### src/rtl/div_scheduler.sv
// Round-robin scheduler sharing one fixed-latency divider among REQ_NUM requesters.
// Response DIV_LAT+2 cycles after acceptance (1 cycle on overflow/div-by-zero); holds until rsp_ready.
module div_scheduler #(
  parameter int WIDTH   = 4,
  parameter int REQ_NUM = 4,
  parameter int DIV_LAT = WIDTH + 1,
  localparam int IDW    = (REQ_NUM > 1) ? $clog2(REQ_NUM) : 1,
  localparam int CW     = $clog2(DIV_LAT + 1)
) (
  input  logic                       clk,
  input  logic                       rst_n,
  input  logic [REQ_NUM-1:0]         req_valid,
  output logic [REQ_NUM-1:0]         req_ready,
  input  logic [REQ_NUM*2*WIDTH-1:0] req_dividend,
  input  logic [REQ_NUM*WIDTH-1:0]   req_divisor,
  output logic                       rsp_valid,
  input  logic                       rsp_ready,
  output logic [IDW-1:0]             rsp_id,
  output logic [WIDTH-1:0]           rsp_quotient,
  output logic [WIDTH-1:0]           rsp_remainder,
  output logic                       rsp_err,
  output logic                       div_din_valid,
  output logic [2*WIDTH-1:0]         div_dividend,
  output logic [WIDTH-1:0]           div_divisor,
  input  logic [WIDTH-1:0]           div_dout,
  input  logic [WIDTH-1:0]           div_remainder,
  output logic                       busy
);

  typedef enum logic [1:0] {IDLE, ISSUE, WAIT, RESP} state_t;

  localparam logic [IDW:0] RN_W = (IDW+1)'(REQ_NUM);

  state_t             state, state_nxt;
  logic [IDW-1:0]     rr_ptr;
  logic [CW-1:0]      cnt;
  logic [2*WIDTH-1:0] cap_dvd;
  logic [WIDTH-1:0]   cap_dvs;

  logic               found;
  logic [IDW-1:0]     gnt_idx;
  logic [IDW:0]       scan;
  logic [2*WIDTH-1:0] sel_dvd;
  logic [WIDTH-1:0]   sel_dvs;
  logic               sel_err;
  logic               accept;

  // First requesting index at or above rr_ptr, wrapping modulo REQ_NUM.
  always_comb begin
    found   = 1'b0;
    gnt_idx = '0;
    scan    = '0;
    for (int k = 0; k < REQ_NUM; k++) begin
      scan = {1'b0, rr_ptr} + (IDW+1)'(k);
      if (scan >= RN_W) scan = scan - RN_W;
      if (!found && req_valid[scan[IDW-1:0]]) begin
        found   = 1'b1;
        gnt_idx = scan[IDW-1:0];
      end
    end
  end

  assign sel_dvd = req_dividend[gnt_idx*(2*WIDTH) +: 2*WIDTH];
  assign sel_dvs = req_divisor[gnt_idx*WIDTH +: WIDTH];
  // Upper half >= divisor means the quotient cannot fit; also catches divisor 0.
  assign sel_err = (sel_dvd[2*WIDTH-1:WIDTH] >= sel_dvs);
  assign accept  = (state == IDLE) && found;

  always_comb begin
    req_ready = '0;
    if (state == IDLE && rst_n && found) req_ready[gnt_idx] = 1'b1;
  end

  always_comb begin
    state_nxt = state;
    case (state)
      IDLE:    if (accept) state_nxt = sel_err ? RESP : ISSUE;
      ISSUE:   state_nxt = WAIT;
      WAIT:    if (cnt == CW'(1)) state_nxt = RESP;
      RESP:    if (rsp_ready) state_nxt = IDLE;
      default: state_nxt = IDLE;
    endcase
  end

  always_ff @(posedge clk) begin
    if (!rst_n) begin
      state         <= IDLE;
      rr_ptr        <= '0;
      cnt           <= '0;
      cap_dvd       <= '0;
      cap_dvs       <= '0;
      rsp_id        <= '0;
      rsp_quotient  <= '0;
      rsp_remainder <= '0;
      rsp_err       <= 1'b0;
    end else begin
      state <= state_nxt;
      case (state)
        IDLE: begin
          if (accept) begin
            cap_dvd <= sel_dvd;
            cap_dvs <= sel_dvs;
            rsp_id  <= gnt_idx;
            rr_ptr  <= (gnt_idx == IDW'(REQ_NUM-1)) ? '0 : gnt_idx + 1'b1;
            rsp_err <= sel_err;
            if (sel_err) begin
              rsp_quotient  <= '1;
              rsp_remainder <= '0;
            end
          end
        end
        ISSUE: cnt <= CW'(DIV_LAT);
        WAIT: begin
          if (cnt == CW'(1)) begin
            cnt           <= '0;
            rsp_quotient  <= div_dout;
            rsp_remainder <= div_remainder;
          end else begin
            cnt <= cnt - 1'b1;
          end
        end
        default: ;
      endcase
    end
  end

  assign busy          = (state != IDLE);
  assign rsp_valid     = (state == RESP);
  assign div_din_valid = (state == ISSUE);
  assign div_dividend  = (state == ISSUE || state == WAIT) ? cap_dvd : '0;
  assign div_divisor   = (state == ISSUE || state == WAIT) ? cap_dvs : '0;

endmodule

### config.mk
export PLATFORM = asap7
export DESIGN_NAME = div_scheduler
export DESIGN_NICKNAME = d
export VERILOG_FILES = /design/src/rtl/div_scheduler.sv
export SDC_FILE = /design/constraint.sdc
export NUM_CORES = 1
export LEC_CHECK = 0
export BUFFER_PORTS_ARGS = -buffer_cell BUFx2_ASAP7_75t_R
export CORE_MARGIN = 1
export CORE_UTILIZATION = 40
export CORNER = BC
export DETAILED_ROUTE_END_ITERATION = 12
export HOLD_SLACK_MARGIN = 6.0
export PLACE_DENSITY = 0.75
export SYNTH_ARGS = -nofsm -noshare
export SYNTH_HDL_FRONTEND = slang
export SYNTH_SLANG_ARGS = --single-unit
### constraint.sdc
# times in ps, capacitances in fF
create_clock -name clk -period 624 [get_ports clk]
set_clock_uncertainty 15 [all_clocks]
set_input_delay 124.8 -clock clk [delete_from_list [all_inputs] [get_ports clk]]
set_output_delay 124.8 -clock clk [all_outputs]
set_load 5 [all_outputs]
After elaboration in Yosys (flattened, before gate mapping):

Cells that the tools add are included.

* shifts and indexed selects: 2
* equal/unequal tests: 9
* $add $sub $neg: 9
* reduce and logical (&&, ||, !) cells: 18
* multiplexer cells: 41
* order comparisons: 11

Operators with widths (number)
* two-way mux 4 bit: 8
* variable part select 32 x 6 -> 8 bit: 1
* two-way mux 2 bit: 13
* one-hot mux 4 bit (2 select lines): 2
* variable part select 16 x 5 -> 4 bit: 1
* less-than comparator 2 x 3 -> 1 bit (second input constant): 5
* >= comparator 3 bit (second input constant): 3
* two-way mux 1 bit: 9
* binary-select mux 1 bit (select 2 bit): 4
* two-way mux 8 bit: 1
* one-hot mux 2 bit (4 select lines): 1
* subtractor 2 x 1 -> 2 bit (second input constant): 4
* logical AND 1 bit: 7
* adder 2 x 2 -> 3 bit (second input constant): 2
* equality test 2 bit (second input constant): 3
* != test 2 bit (second input constant): 3
* one-hot mux 3 bit (2 select lines): 1
* nonzero test 2 bit: 3
* >= comparator 4 bit: 1
* AND reduction 4 bit: 1
* adder 2 x 1 -> 3 bit (second input constant): 1
* equality test 3 x 1 -> 1 bit (second input constant): 1
* >= comparator 2 x 3 -> 1 bit (second input constant): 1
* zero test 1 bit: 3
* 11 further kinds: 11

* word-level logic and storage cells: 99
* register bits: 30
* bits of input ports: 63

Logic depth before layout (Yosys ltp):

Gate-level depths: netlist (run 1).

* word-level depth: 19
* gate-level depth with buffers: 11

Worst setup path before layout (run 1):

Ideal clock, no wire load.

* kind: input port to output port
* start: in req_valid[1]
* end: out req_ready[0]
* required time: 484.2 ps
* arrival: 267.3 ps
* path buffers: 2
* cell stages on the path: 6
* setup slack: 216.9 ps
* cells stage by stage: OR2x2 BUFx2 OR3x1 AND2x2 BUFx2 AND4x1

* longest elaborated chain between the ends: 17

Ends and longest elaborated chain
* from (decl): line 12 `input logic [REQ_NUM-1:0] req_valid,`
* binary-select mux 1 bit (select 2 bit): line 56 `if (!found && req_valid[scan[IDW-1:0]]) begin`
* two-way mux 1 bit (implied by the code): line 56
* two-way mux 1 bit: line 56
* zero test 1 bit: line 56
* logical AND 1 bit: line 56
* two-way mux 1 bit: line 56
* zero test 1 bit: line 56
* logical AND 1 bit: line 56
* two-way mux 1 bit: line 56
* zero test 1 bit: line 56
* logical AND 1 bit: line 56
* two-way mux 2 bit: line 56
* less-than comparator 2 x 3 -> 1 bit (implied by the code) / >= comparator 2 x 1 -> 1 bit (equally long branches): line 71 `if (state == IDLE && rst_n && found) req_ready[gnt_idx] = 1'b1;`
* logical AND 1 bit (implied by the code): line 71
* two-way mux 1 bit (implied by the code): line 71
* demux 1 bit (select 2 bit): line 71
* two-way mux 4 bit *: line 71
* to (decl): line 13 `output logic [REQ_NUM-1:0] req_ready,`

Every way passes the cells marked *; elsewhere a longest branch is shown, timed or not. The select of a mux whose other input is x is not followed.

Worst setup path after layout (run 1):

* start: in req_valid[1]
* end: out req_ready[2]

The elaborated chain is that of the path after synthesis.

==> results by stage, run 1 <==
Status:
- The flow ran to the end, and the final reports show no timing, DRC or antenna violations.

Die:
- In this run the core area contains 32 standard-cell rows.
- 93 I/O pins were placed.
- The initial utilization of the core area, before any placement, comes to between 40% and 50%.
- The full die area is 116 µm².
- The vertical extent of the die is 10.8 µm.
- Measured along the x axis, the die boundary spans around 11 µm.
- The placeable core area is ~75 µm².

Worst setup path:
- The count of cells along the worst register-to-register path is 8.
- The count of buffering cells on the critical path with inverters included is 3.
- In this run the worst path has a maximum fanout of 24.
- The worst endpoint required time is 484 ps.
- The reg-to-reg critical path startpoint is rr_ptr[0].
- The nature of the critical path endpoint is an output port.
- The critical setup path kind is input port to output port.
- Walking the worst path, the cells encountered are BUFx2 -> INVx1 -> AOI221x1 -> OAI21x1 -> AND2x2 -> AND3x1 -> BUFx2.
- The beginning of the critical path is req_valid[1].
- In this run the critical register-to-register path is captured at rsp_quotient[0].
- Data arrives at the worst endpoint at roughly 350 ps.
- The cell type of the slowest stage on the worst timing path is OAI21x1_ASAP7_75t_R.
- Among the stages of the critical path, the cell type that occurs most often is BUFx2_ASAP7_75t_R.
- The stage delay of the slowest cell on the critical path is 79 ps.
- The register-to-register path setup slack is ~240 ps.
- The worst setup path is launched from an input port.
- The gate family responsible for the most delay along the worst path is compound AO/OA/AOI/OAI gates.

CTS:
- Counting the buffers created by CTS gives 5.
- TritonCTS built the clock tree.
- The post-CTS setup-driven buffer insertion count is 0.
- The H-tree was split into 2 levels.
- CTS placed an instance of BUFx2_ASAP7_75t_R at the clock tree root.
- For this design, the sink count on the clock tree is 30.
- The source-to-sink clock delay at the later pin of the worst-skew pair is between 30 and 40 ps.
- Buffers inserted to repair hold after CTS numbered 0.
- The clock tree buffer depth is 2.
- Gates resized during post-CTS repair numbered 0.
- After clock tree synthesis, the clock-pin slew on the worst setup and hold paths is slightly below 20 ps.

Placement:
- Input and output buffers added on the ports amount to roughly 90.
- The detailed-placement wirelength estimate is roughly 540 µm.
- At the end of routability-driven placement, the weighted congestion stood at between 0.5 and 0.6.
- The placed cell area is 37.7 µm².

Layout:
- Summing all multi-input logic gate instances after layout gives approximately 19 µm².
- Registers take 8.75 µm².
- Compared with the post-synthesis result, the final layout area differs by 25.1%.
- The filler cells instantiated in the layout total ~420.
- The cell area after layout is 38.3 µm².
- The antenna diode count is 0.
- Of the cells placed in the final design, the portion with a size suffix greater than 1 is ~53%.
- In the final design database the tool counted 395 nets.

Synth:
- For this run, the register share of the synthesized area comes to 28.6%.
- Ranked by instance count, the synthesized netlist is headed by DFFHQNx1_ASAP7_75t_R, OA211x2_ASAP7_75t_R, INVx1_ASAP7_75t_R, AO21x1_ASAP7_75t_R, AND2x2_ASAP7_75t_R.
- The cell taking the most area after synthesis is DFFHQNx1_ASAP7_75t_R.
- The count of unique library cells instantiated by Yosys is 31.
- For this run, the number of Yosys warnings is 1.
- Yosys instantiated no cell more often than DFFHQNx1_ASAP7_75t_R.
- The cell area after synthesis is between 30 and 40 µm².
- The async set-or-reset flop fraction in the synthesized netlist is 0%.
- The net count of the mapped netlist is ~320.
- Summed over its instances, the top area cell type makes up 28.6% of the synthesized netlist area.
- By area the synthesized netlist is led by DFFHQNx1_ASAP7_75t_R, OA211x2_ASAP7_75t_R, AO21x1_ASAP7_75t_R.
- Synthesis produced a netlist whose cell count is ~250.
- The most used flip-flop cell after synthesis is DFFHQNx1_ASAP7_75t_R.
- The synthesized flop and latch total is 30.
- The mean instance size in the synthesized netlist is 0.122 µm².

GRT:
- Global routing consumed, on the M2 layer, 16.4% of the routing resources.
- Entering global routing, the biggest net connects 31 pins.
- The via count of the first global-routing pass was 2,480.
- Global routing consumed, on the M3 layer, 12.1% of the routing resources.
- The global-route congestion overflow total is 0.
- Global routing consumed, over all layers together, 7.16% of the routing resources.
- The global-route wire length before repair is 1070 µm.
- The layer with the highest usage is M2.
- The M4 track utilization from global routing is 4.27%.

Detailed routing:
- For this block, the initial DRC count from the detailed router was 57.
- The M4 wire length is 97 µm.
- Summed over all layers, the routed wires come to 669 µm.
- Dividing the detail-routed wire length by the instance count gives approximately 1.7 µm.
- In the routed layout, each cell is associated on average with a via count of 6.51.
- The detailed router placed 2,583 vias in this run.
- The M2 wire length is 266 µm.
- The first-pass iteration count of the detailed router is 4.
- The number of antenna-violating nets in the routed design is 0.
- The wire length on M3 is 271 µm.
- For this run, design rule violations remaining after detail routing come to 0.

STA:
- Setup repair after global routing left no endpoint under its margin.
- The worst path uses 77.7% of the clock period.
- The final-report hold violation count is 0.
- Final hold analysis gives a worst-case slack of approximately 21 ps.
- For this run, the top clock speed supported by timing is about 2100 MHz.
- The count of final setup violators is 0.
- At the pin with the least slew margin, the transition time is 140 ps.
- The tightest slew margin relative to the limit is approximately 56%.
- The final number of max-transition violations was 0.
- The summed negative setup slack over all endpoints is 0 ps.
- The final period demand of the worst path is 485 ps.

Worst hold path:
- The number of cells traversed by the worst hold path is 1.
- The hold path startpoint is rsp_quotient[2].
- The worst hold path belongs to the class flip-flop to flip-flop.
- The path with the worst hold slack has its endpoint at rsp_quotient[2].

Power and ir drop:
- The worst-case IR drop observed on VDD is about 0.0027 V.
- The power density normalized to cell area is 14,300 nW/µm².
- The total power consumption of the routed design is approximately 0.55 mW.
- The standby leakage power is 21.3 nW.

Run:
- The number of max-cap violations is 0.
## flip-flops by register name, indices dropped and copies added, names as in the netlist
register and count:
cap_dvs 4, rr_ptr 2, rsp_id 2, state 2, cap_dvd 8, cnt 3, rsp_quotient 4, rsp_remainder 4
rsp_err 1
## cell usage in the layout, fill, tap and decap left out, types with 5 or more instances in the layout
cell type | Yosys | routed
OAI21x1_ASAP7_75t_R | 7 | 7
NOR2x1_ASAP7_75t_R | 18 | 18
OA211x2_ASAP7_75t_R | 28 | 28
BUFx2_ASAP7_75t_R | 17 | 99
AND2x2_ASAP7_75t_R | 19 | 19
OR3x1_ASAP7_75t_R | 6 | 6
AO221x1_ASAP7_75t_R | 7 | 7
NAND2x1_ASAP7_75t_R | 15 | 15
AOI211x1_ASAP7_75t_R | 5 | 5
DFFHQNx1_ASAP7_75t_R | 30 | 30
INVx1_ASAP7_75t_R | 26 | 26
AO21x1_ASAP7_75t_R | 23 | 23
OA21x2_ASAP7_75t_R | 9 | 9
AOI21x1_ASAP7_75t_R | 10 | 10
## per-layer routing
metal / up-vias / part of all wire [%]
M6: 0 / 0
M2: 1315 / 40
M5: 0 / 5.2
M7: - / 0
M3: 164 / 41
M1: 1066 / -
M4: 38 / 14
## layout make-up
type,instances,area share (%)
clock buffer,7,1.33
sequential,30,22.8
inverter,27,3.12
tap,64,4.87
timing repair buffer,92,17.5
clock inverter,1,0.190
multi-input combinational,176,50.2
## through the flow
stage          setup WS, ps  utilization (%)  std cells
6_report                139             51.0        397
2_1_floorplan           217                -        252
4_1_cts                 141             51.0        397
5_1_grt                 126             51.0        397
3_5_place_dp            141             50.2        389
3_3_place_gp            145             50.2        389
## where the power goes
group          leakage (nW)  internal, mW  switching, mW
sequential             4.83         0.125         0.0299
combinational          16.1         0.159          0.192
clock                 0.353        0.0157         0.0257
total                  21.3         0.301          0.248
## how the worst max path moves through the flow
stage / endpoint / slack (ps) / cells past startpoint
2_1_floorplan: req_ready[0] / 217 / 6
3_5_place_dp: req_ready[2] / 141 / 7
4_1_cts: req_ready[2] / 141 / 7
5_1_grt: req_ready[2] / 126 / 7
6_report: req_ready[2] / 139 / 7
3_3_place_gp: req_ready[2] / 145 / 7
## logic make-up after synthesis
group | Yosys count | synth area share, %
DFF | 30 | 28.6
buffers and inverters | 46 | 8.71
AOI/OAI and AO/OA | 104 | 41.6
and+or+nand+nor | 71 | 20.7
xor gates and xnor gates | 1 | 0.524
(Power assumes the default switching activity.)
==> run 2: changes to the inputs <==
Settings changed: PLACE_DENSITY 0.75 to 0.77.
Clock period 624 ps to 390 ps, I/O delays scaled along.
==> results by stage, run 2 (same netlist as run 1, synthesis figures left out) <==
STA:
- Of the available clock period, the critical path in the final layout requires 93.8%.
- Setup violations remaining at the end of the flow were counted as 0.
- Derived from the worst setup path, the maximum achievable clock frequency is 2730 MHz.
- Setup slack closes at 24.0 ps.
- In the final timing run, aggregate negative setup slack is 0 ps.
- At the pin with the least slew margin, the transition time is roughly 130 ps.
- Setup repair after global routing left no endpoint under its margin.
- The final number of max-transition violations is 0.
- The tightest slew margin relative to the limit is 59.2%.
- The final-report hold violation count came to 0.
- The worst path needs between 300 and 400 ps of the cycle, external delays included.

GRT:
- The global-route wire length before repair is 1100 µm.
- The global-route congestion overflow total is 0.
- Entering global routing, the biggest net connects 31 pins.
- For this run, the total global-route usage over all layers was measured as 7.33%.
- The via count of the first global-routing pass is 2,460.

Detailed routing:
- The sum of routed wire length over all layers is 684 µm.
- The number of antenna-violating nets in the routed design is 0.
- Summed over all nets, wire length on M3 after detailed routing comes to 296 µm.
- The average wire per standard cell is approximately 1.7 µm.
- After the first detailed-routing iteration, the DRC count stood at 59.
- The M2 wire length is 260 µm.
- The routed layout has 2,611 vias.
- Detailed routing placed a total of 99 µm of wire on M4.
- Dividing the detail-routed via count by the number of cells gives 6.54.
- The pre-antenna-repair detailed-routing pass consisted of 4 iterations.
- For this run, design rule violations remaining after detail routing come to 0.

Layout:
- The register with the most flip-flops is cap_dvd.
- The fraction of layout instances using a drive strength above 1 is 52.8%.
- The antenna diode count is 0.
- The signed area change from the synthesized netlist to the final layout is 26.3%.
- The number of flip-flops under the largest register name is 8.
- At the end of the flow the core is filled with cells to 51.5%.
- The number of non-filler instances in the completed layout is 399.
- The net count reported at finish is roughly 400.
- In the layout the commonest cells are BUFx2_ASAP7_75t_R, DFFHQNx1_ASAP7_75t_R, OA211x2_ASAP7_75t_R.
- Leaving out fill and tap cells, the most frequent cell in the layout is BUFx2_ASAP7_75t_R.

Worst setup path:
- The critical setup path kind is input port to output port.
- In this design, the stage delay of the slowest critical-path cell is 37 ps.
- The critical register-to-register path endpoint is rsp_quotient[2].
- Data on the critical path is required at its endpoint by 297 ps.
- By instance count, the cell type seen most on the critical path is BUFx2_ASAP7_75t_R.
- The worst setup path is captured at an output port.
- In this run the worst path has a maximum fanout of 17.
- Among all stages on the critical path, the largest delay is contributed by OA211x2_ASAP7_75t_R.
- The type of element launching the critical path is an input port.
- The arrival time reported for the critical path endpoint is 273 ps.
- The reg-to-reg critical path startpoint is rr_ptr[1].
- The count of buffering cells on the critical path with inverters included is 3.
- The gate family responsible for the most delay along the worst path is compound AO/OA/AOI/OAI gates.
- Counting cells, the worst reg-to-reg path comes to 10.
- Traced cell by cell, the critical path runs through BUFx2 -> NAND2x1 -> OA211x2 -> OAI21x1 -> BUFx3 -> AND2x2 -> AND3x1 -> BUFx2.
- The worst register-to-register path has a setup slack of 64 ps.

CTS:
- The clock-pin slew on the worst setup and hold paths is a little over 20 ps.
- The post-CTS setup-driven buffer insertion count is 0.
- The maximum level of the CTS H-tree is 2.
- Counting every sink on the clock net gives 30.
- Post-CTS repair changed the size of 0 cells.
- In this run the deepest clock path goes through 2 buffers.
- The TritonCTS clock tree is built.
- The tree is rooted in a BUFx2_ASAP7_75t_R.
- Buffers inserted during clock tree synthesis total 5.
- The source-to-sink clock delay at the later pin of the worst-skew pair is around 37 ps.
- The total of hold buffers inserted after clock tree synthesis is 0.

Power and ir drop:
- Internal power comes to 0.502 mW.
- The combinational group share of total power is between 60% and 70%.
- The clock share of power is 9.4%.
- The switching share of total power is 44.1%.
- The register share of total power is between 20 and 30%.
- For this design the static power due to leakage is between 20 and 25 nW.
- The total power consumption of the routed design is ~0.9 mW.
- In this run the power density over the cells is approximately 23,000 nW/µm².
- Across the VDD grid, the largest voltage drop is 0.00405 V.
- The reported net switching power is 0.397 mW.

Die:
- The full die area is 116 µm².
- In this run the count of I/O pins placed on the die edge is 93.
- The placeable core area is 75.1 µm².
- The vertical extent of the die is approximately 11 µm.
- The starting density of the core is 40.8%.
- The die width is 10.8 µm.
- The floorplan has 32 rows.

Placement:
- The number of port buffers is 92.
- Counting tap cells, the placed design contains a total of 391 instances.
- The minimum setup slack after placement is between 20 and 25 ps.
- The global placement routability congestion is 0.528.
- The detailed-placement wirelength estimate is between 500 and 600 µm.

Worst hold path:
- In this run the most critical hold path is launched from rsp_quotient[1].
- The number of cells traversed by the worst hold path is 1.
- The class of the tightest hold or removal check is flip-flop to flip-flop.
- The endpoint with the worst hold slack is rsp_quotient[1].

Status:
- The flow ran to the end, and the final reports show no timing, DRC or antenna violations.

Run:
- The number of max-cap violations is 0.
## run 2: changes by cell type in the layout (fill, tap and decap cells not counted)
cell / change
BUFx3_ASAP7_75t_R: +2
BUFx12_ASAP7_75t_R: +1
BUFx2_ASAP7_75t_R: -1
BUFx4f_ASAP7_75t_R: +1
INVx3_ASAP7_75t_R: -1
## run 2: power groups by stage
stage | Clock (mW) | Combinational [mW] | Sequential (mW)
after floorplan | 0 | 0.509 | 0.241
after global placement | 0 | 0.563 | 0.253
after detailed placement | 0 | 0.567 | 0.254
after CTS | 0.0853 | 0.568 | 0.249
after global routing | 0.0884 | 0.593 | 0.252
final | 0.0846 | 0.566 | 0.248
## run 2: final cells by class
class / instances / area (µm²)
well taps: 64 / 1.87
clock buffers: 8 / 0.787
repair buffers: 94 / 6.88
multi-input cells: 176 / 19.2
inverters: 27 / 1.20
flip-flops and latches: 30 / 8.75
fillers: 420 / 36.4
## run 2: how the worst max path moves through the flow
stage	startpoint	endpoint	cells past startpoint
2_1_floorplan	req_valid[1]	rsp_quotient[0]	10
3_3_place_gp	req_valid[2]	rsp_quotient[2]	11
3_5_place_dp	req_valid[2]	rsp_quotient[2]	11
4_1_cts	rr_ptr[0]	req_ready[2]	7
5_1_grt	rr_ptr[0]	req_ready[2]	7
6_report	req_valid[2]	req_ready[2]	8
## run 2: metrics by stage
step / area [µm²] / hold slack, ps
floorplan: 30.6 / 20.1
global placement: 37.9 / 21.3
detailed placement: 37.9 / 21.6
CTS: 38.7 / 21.7
global route: 38.7 / 22.7
finish: 38.7 / 21.2
## run 2: layer usage
metal  vias up  track usage [%]  part of all wire [%]
M1        1070                -                     -
M7           -                0                     0
M6           0                0                     0
M5           0             2.01                   3.9
M4          35             4.52                    14
M3         183             13.6                    43
M2        1323             15.8                    38
## run 2: worst register-to-register path: cells and delay by family (launching register included)
family | cells | stage delay (ps)
AO/OA/AOI/OAI | 7 | 184
flip-flops | 1 | 49
buffers and inverters | 2 | 43
AND/OR/NAND/NOR | 1 | 25
==> run 3: changes to the inputs <==
Settings changed: ABC_AREA set to 1, PLACE_DENSITY 0.77 to 0.74, REMOVE_ABC_BUFFERS set to 1.
==> results by stage, run 3 <==
STA:
- The highest achievable clock rate is between 2000 and 3000 MHz.
- The tightest slew margin relative to the limit is 54.2%.
- The final number of max-transition violations is 0.
- Setup repair after global routing left no endpoint under its margin.
- At the pin with the least slew margin, the transition time is 147 ps.
- Setup violations remaining at the end of the flow were counted as 0.
- The portion of the clock cycle consumed by the worst path in the final layout is between 90% and 100%.
- Subtracting the final worst setup slack from the clock period gives 377 ps.
- The final-report hold violation count is 0.

Synth:
- For this run, the number of Yosys warnings is 1.
- Summed over its instances, the top area cell type makes up between 20 and 25% of the synthesized netlist area.
- The synthesized flop and latch total is 30.
- The synthesized netlist devotes 33.5% of its cell area to simple gates.
- Sequential cells were found to cover 21.5% of the synthesized design area.
- After synthesis, the largest family of logic cells by area is simple AND/OR/NAND/NOR gates.
- Summed over all instances, the cell type with the most area after synthesis is DFFHQNx1_ASAP7_75t_R.
- Ranked by instance count, the synthesized netlist is headed by NOR2x1_ASAP7_75t_R, INVx1_ASAP7_75t_R, AOI21x1_ASAP7_75t_R, OAI21x1_ASAP7_75t_R, NAND2x1_ASAP7_75t_R.
- The mean instance size in the synthesized netlist is roughly 0.11 µm².
- The fraction of the mapped netlist area in adder cells is 0%.
- The synthesized instance count is 369.
- The async set-or-reset flop fraction in the synthesized netlist is 0%.
- The count of unique library cells instantiated by Yosys is 26.
- The xor and xnor area share after synthesis is 2.40%.
- The most frequent cell after synthesis is NOR2x1_ASAP7_75t_R.
- In the synthesized netlist the dominant register cell turns out to be DFFHQNx1_ASAP7_75t_R.
- By area the synthesized netlist is led by DFFHQNx1_ASAP7_75t_R, NOR2x1_ASAP7_75t_R, AOI21x1_ASAP7_75t_R.
- The mapped netlist covers 40.8 µm².
- The synthesized netlist devotes 33.1% of its cell area to compound gates.

CTS:
- The root buffer selected by CTS is BUFx2_ASAP7_75t_R.
- The number of buffers created by CTS is 5.
- The source-to-sink clock delay at the later pin of the worst-skew pair is 36 ps.
- The H-tree was split into 2 levels.
- The clock-pin slew on the worst setup and hold paths is 20 ps.
- The total of hold buffers inserted after clock tree synthesis is 0.
- The total number of clock tree sinks is 30.
- The TritonCTS clock tree is built.
- The clock tree buffer depth is 2.

Worst setup path:
- The count of cells along the worst register-to-register path is 16.
- The reg-to-reg critical path startpoint is rr_ptr[0].
- The beginning of the critical path is rr_ptr[0].
- The type of element launching the critical path is a flip-flop.
- The critical register-to-register path endpoint is rsp_remainder[2].
- Of all nets on the critical path, the largest fanout is 11.
- In this run the register-to-register setup slack is roughly 21 ps.
- Traced cell by cell, the critical path runs through BUFx6f -> NAND2x1 -> INVx1 -> NOR2x1 -> NAND2x1 -> NOR2x1 -> NAND2x2 -> NOR2x2 -> INVx2 -> NAND2x2 -> NOR2x2 -> AND3x1 -> BUFx2.
- The worst endpoint required time is slightly below 300 ps.
- The critical path in this run is classified as flip-flop to output port.
- The nature of the critical path endpoint is an output port.
- For this run, the slowest stage of the critical path takes approximately 47 ps.
- On the critical path, the stage with the largest delay is an instance of DFFHQNx1_ASAP7_75t_R.
- Data on the critical path arrives at its endpoint at 284 ps.

Detailed routing:
- The M4 wire length is 75 µm.
- The first-pass iteration count of the detailed router is 4.
- For this block, wires on M2 add up to about 320 µm.
- Wire segments on M3 add up to 401 µm in the final route.
- Dividing the detail-routed via count by the number of cells gives 6.10.
- After detailed routing, the average wire length per cell comes to ~1.6 µm.
- The detail route stage leaves a number of antenna-violating nets equal to 0.
- For this block, the via count after detailed routing is 3,293.
- For this run, design rule violations remaining after detail routing come to 0.
- For this block, the initial DRC count from the detailed router was 44.
- The final layout contains routed wiring with a total length of 842 µm.

Die:
- The placeable core area is about 100 µm².
- The floorplan has 37 rows.
- The full die area is 146 µm².
- From bottom edge to top edge, the die measures 12.1 µm.
- The starting density of the core is about two fifths.
- The floorplan step set the die width to 12.1 µm.
- 93 I/O pins were placed.

Placement:
- The detailed-placement wirelength estimate is approximately 730 µm.
- The number of port buffers is roughly 90.
- The number of cells in the design after placement is 532.
- At the end of routability-driven placement, the weighted congestion stood at 0.525.

GRT:
- The global-route congestion overflow total is 0.
- The maximum number of pins on one net before global-route repair is 21.
- The global-route wire length before repair is approximately 1400 µm.
- The via count of the first global-routing pass is 3,340.
- Global routing consumed, over all layers together, 7.32% of the routing resources.

Layout:
- The commonest non-fill, non-tap cell in the layout is BUFx2_ASAP7_75t_R.
- Summing all flip-flop and latch instances after layout gives 8.75 µm².
- The fraction of layout instances using a drive strength above 1 is between 30% and 40%.
- The number of fill cells is 586.
- The net count reported at finish is 529.
- The finished layout holds 540 standard cells, fillers aside.
- The multi-input combinational cells in the finished layout cover a total of 28.3 µm².
- Cells fill 50.3% of the core in the end.
- The signed area change from the synthesized netlist to the final layout is 23.8%.
- The register with the most flip-flops in the layout has 8 of them.
- 0 antenna diodes ended up in the layout.
- The register with the most flip-flops is cap_dvd.
- In the layout the commonest cells are BUFx2_ASAP7_75t_R, NOR2x1_ASAP7_75t_R, INVx1_ASAP7_75t_R.

Worst hold path:
- The worst hold path terminates at rsp_quotient[0].
- In this run the most critical hold path is launched from rsp_quotient[0].
- Counting instances, the worst hold path has a depth of 3.
- In this run the worst hold path is classified as flip-flop to flip-flop.

Status:
- The run finished with clean final reports.

Run:
- The number of max-cap violations is 0.
[run 3: changes by cell type after synthesis, sizes merged, moves of 8 or more]
cell	delta
AOI21	+35
AO21	-9
AND2	-12
NAND3	+8
INV	+27
OAI21	+31
NAND2	+27
NOR2	+49
OA211	-21
[run 3: cell families after synthesis]
| kind of cell | count (synthesis) |
|---|---|
| buffers and inverters | 71 |
| flip-flops | 30 |
| XOR/XNOR | 6 |
| AO/OA/AOI/OAI | 120 |
| AND/OR/NAND/NOR | 142 |
[run 3: layout make-up]
type / instances / share of cell area, %
Multi-Input combinational cell: 268 / 56.0
Sequential cell: 30 / 17.3
Timing Repair Buffer: 107 / 16.6
Inverter: 54 / 4.82
Tap cell: 74 / 4.27
Clock buffer: 7 / 1.01
[run 3: metal layers]
layer,share of wire [%],GRT usage [%]
M2,38,15.6
M3,48,14.7
M4,8.9,2.57
M5,5.6,2.91
M6,0,0
M7,0,0
[run 3: worst max-delay path, delay by kind of cell, from the launching register on]
family / cells / cell delay (ps)
buffers and inverters: 4 / 60
flip-flops: 1 / 47
AND/OR/NAND/NOR: 9 / 133
[run 3: through the flow]
stage | setup TNS (ps) | hold WS [ps] | worst slack (ps) | area [µm²]
after global routing | 0 | 31.3 | 1.57 | 50.5
after global placement | 0 | 28.4 | 11.2 | 49.7
after floorplan | -1041 | 29.3 | -72.5 | 39.3
after CTS | 0 | 29.2 | 3.48 | 50.3
final | 0 | 28.9 | 12.8 | 50.5
after detailed placement | 0 | 29.1 | 3.57 | 49.7
[run 3: worst max-delay path by stage]
stage	to	slack, ps	depth (start not counted)
3_3_place_gp	rsp_remainder[2]	11	17
6_report	req_ready[0]	13	13
4_1_cts	req_ready[0]	3	11
5_1_grt	req_ready[0]	2	12
2_1_floorplan	state[1]	-73	15
3_5_place_dp	rsp_remainder[2]	4	17
[run 3: timing repair]
item,in CTS,in global routing
setup buffers,1,0
endpoints found under the hold margin,0,0
resized for setup,3,3
pin swaps,1,1
setup endpoints to repair,2,2
Power of run 3 is not shown: default switching activity piles up to over one toggle a cycle in this logic, so the estimate is an artifact.
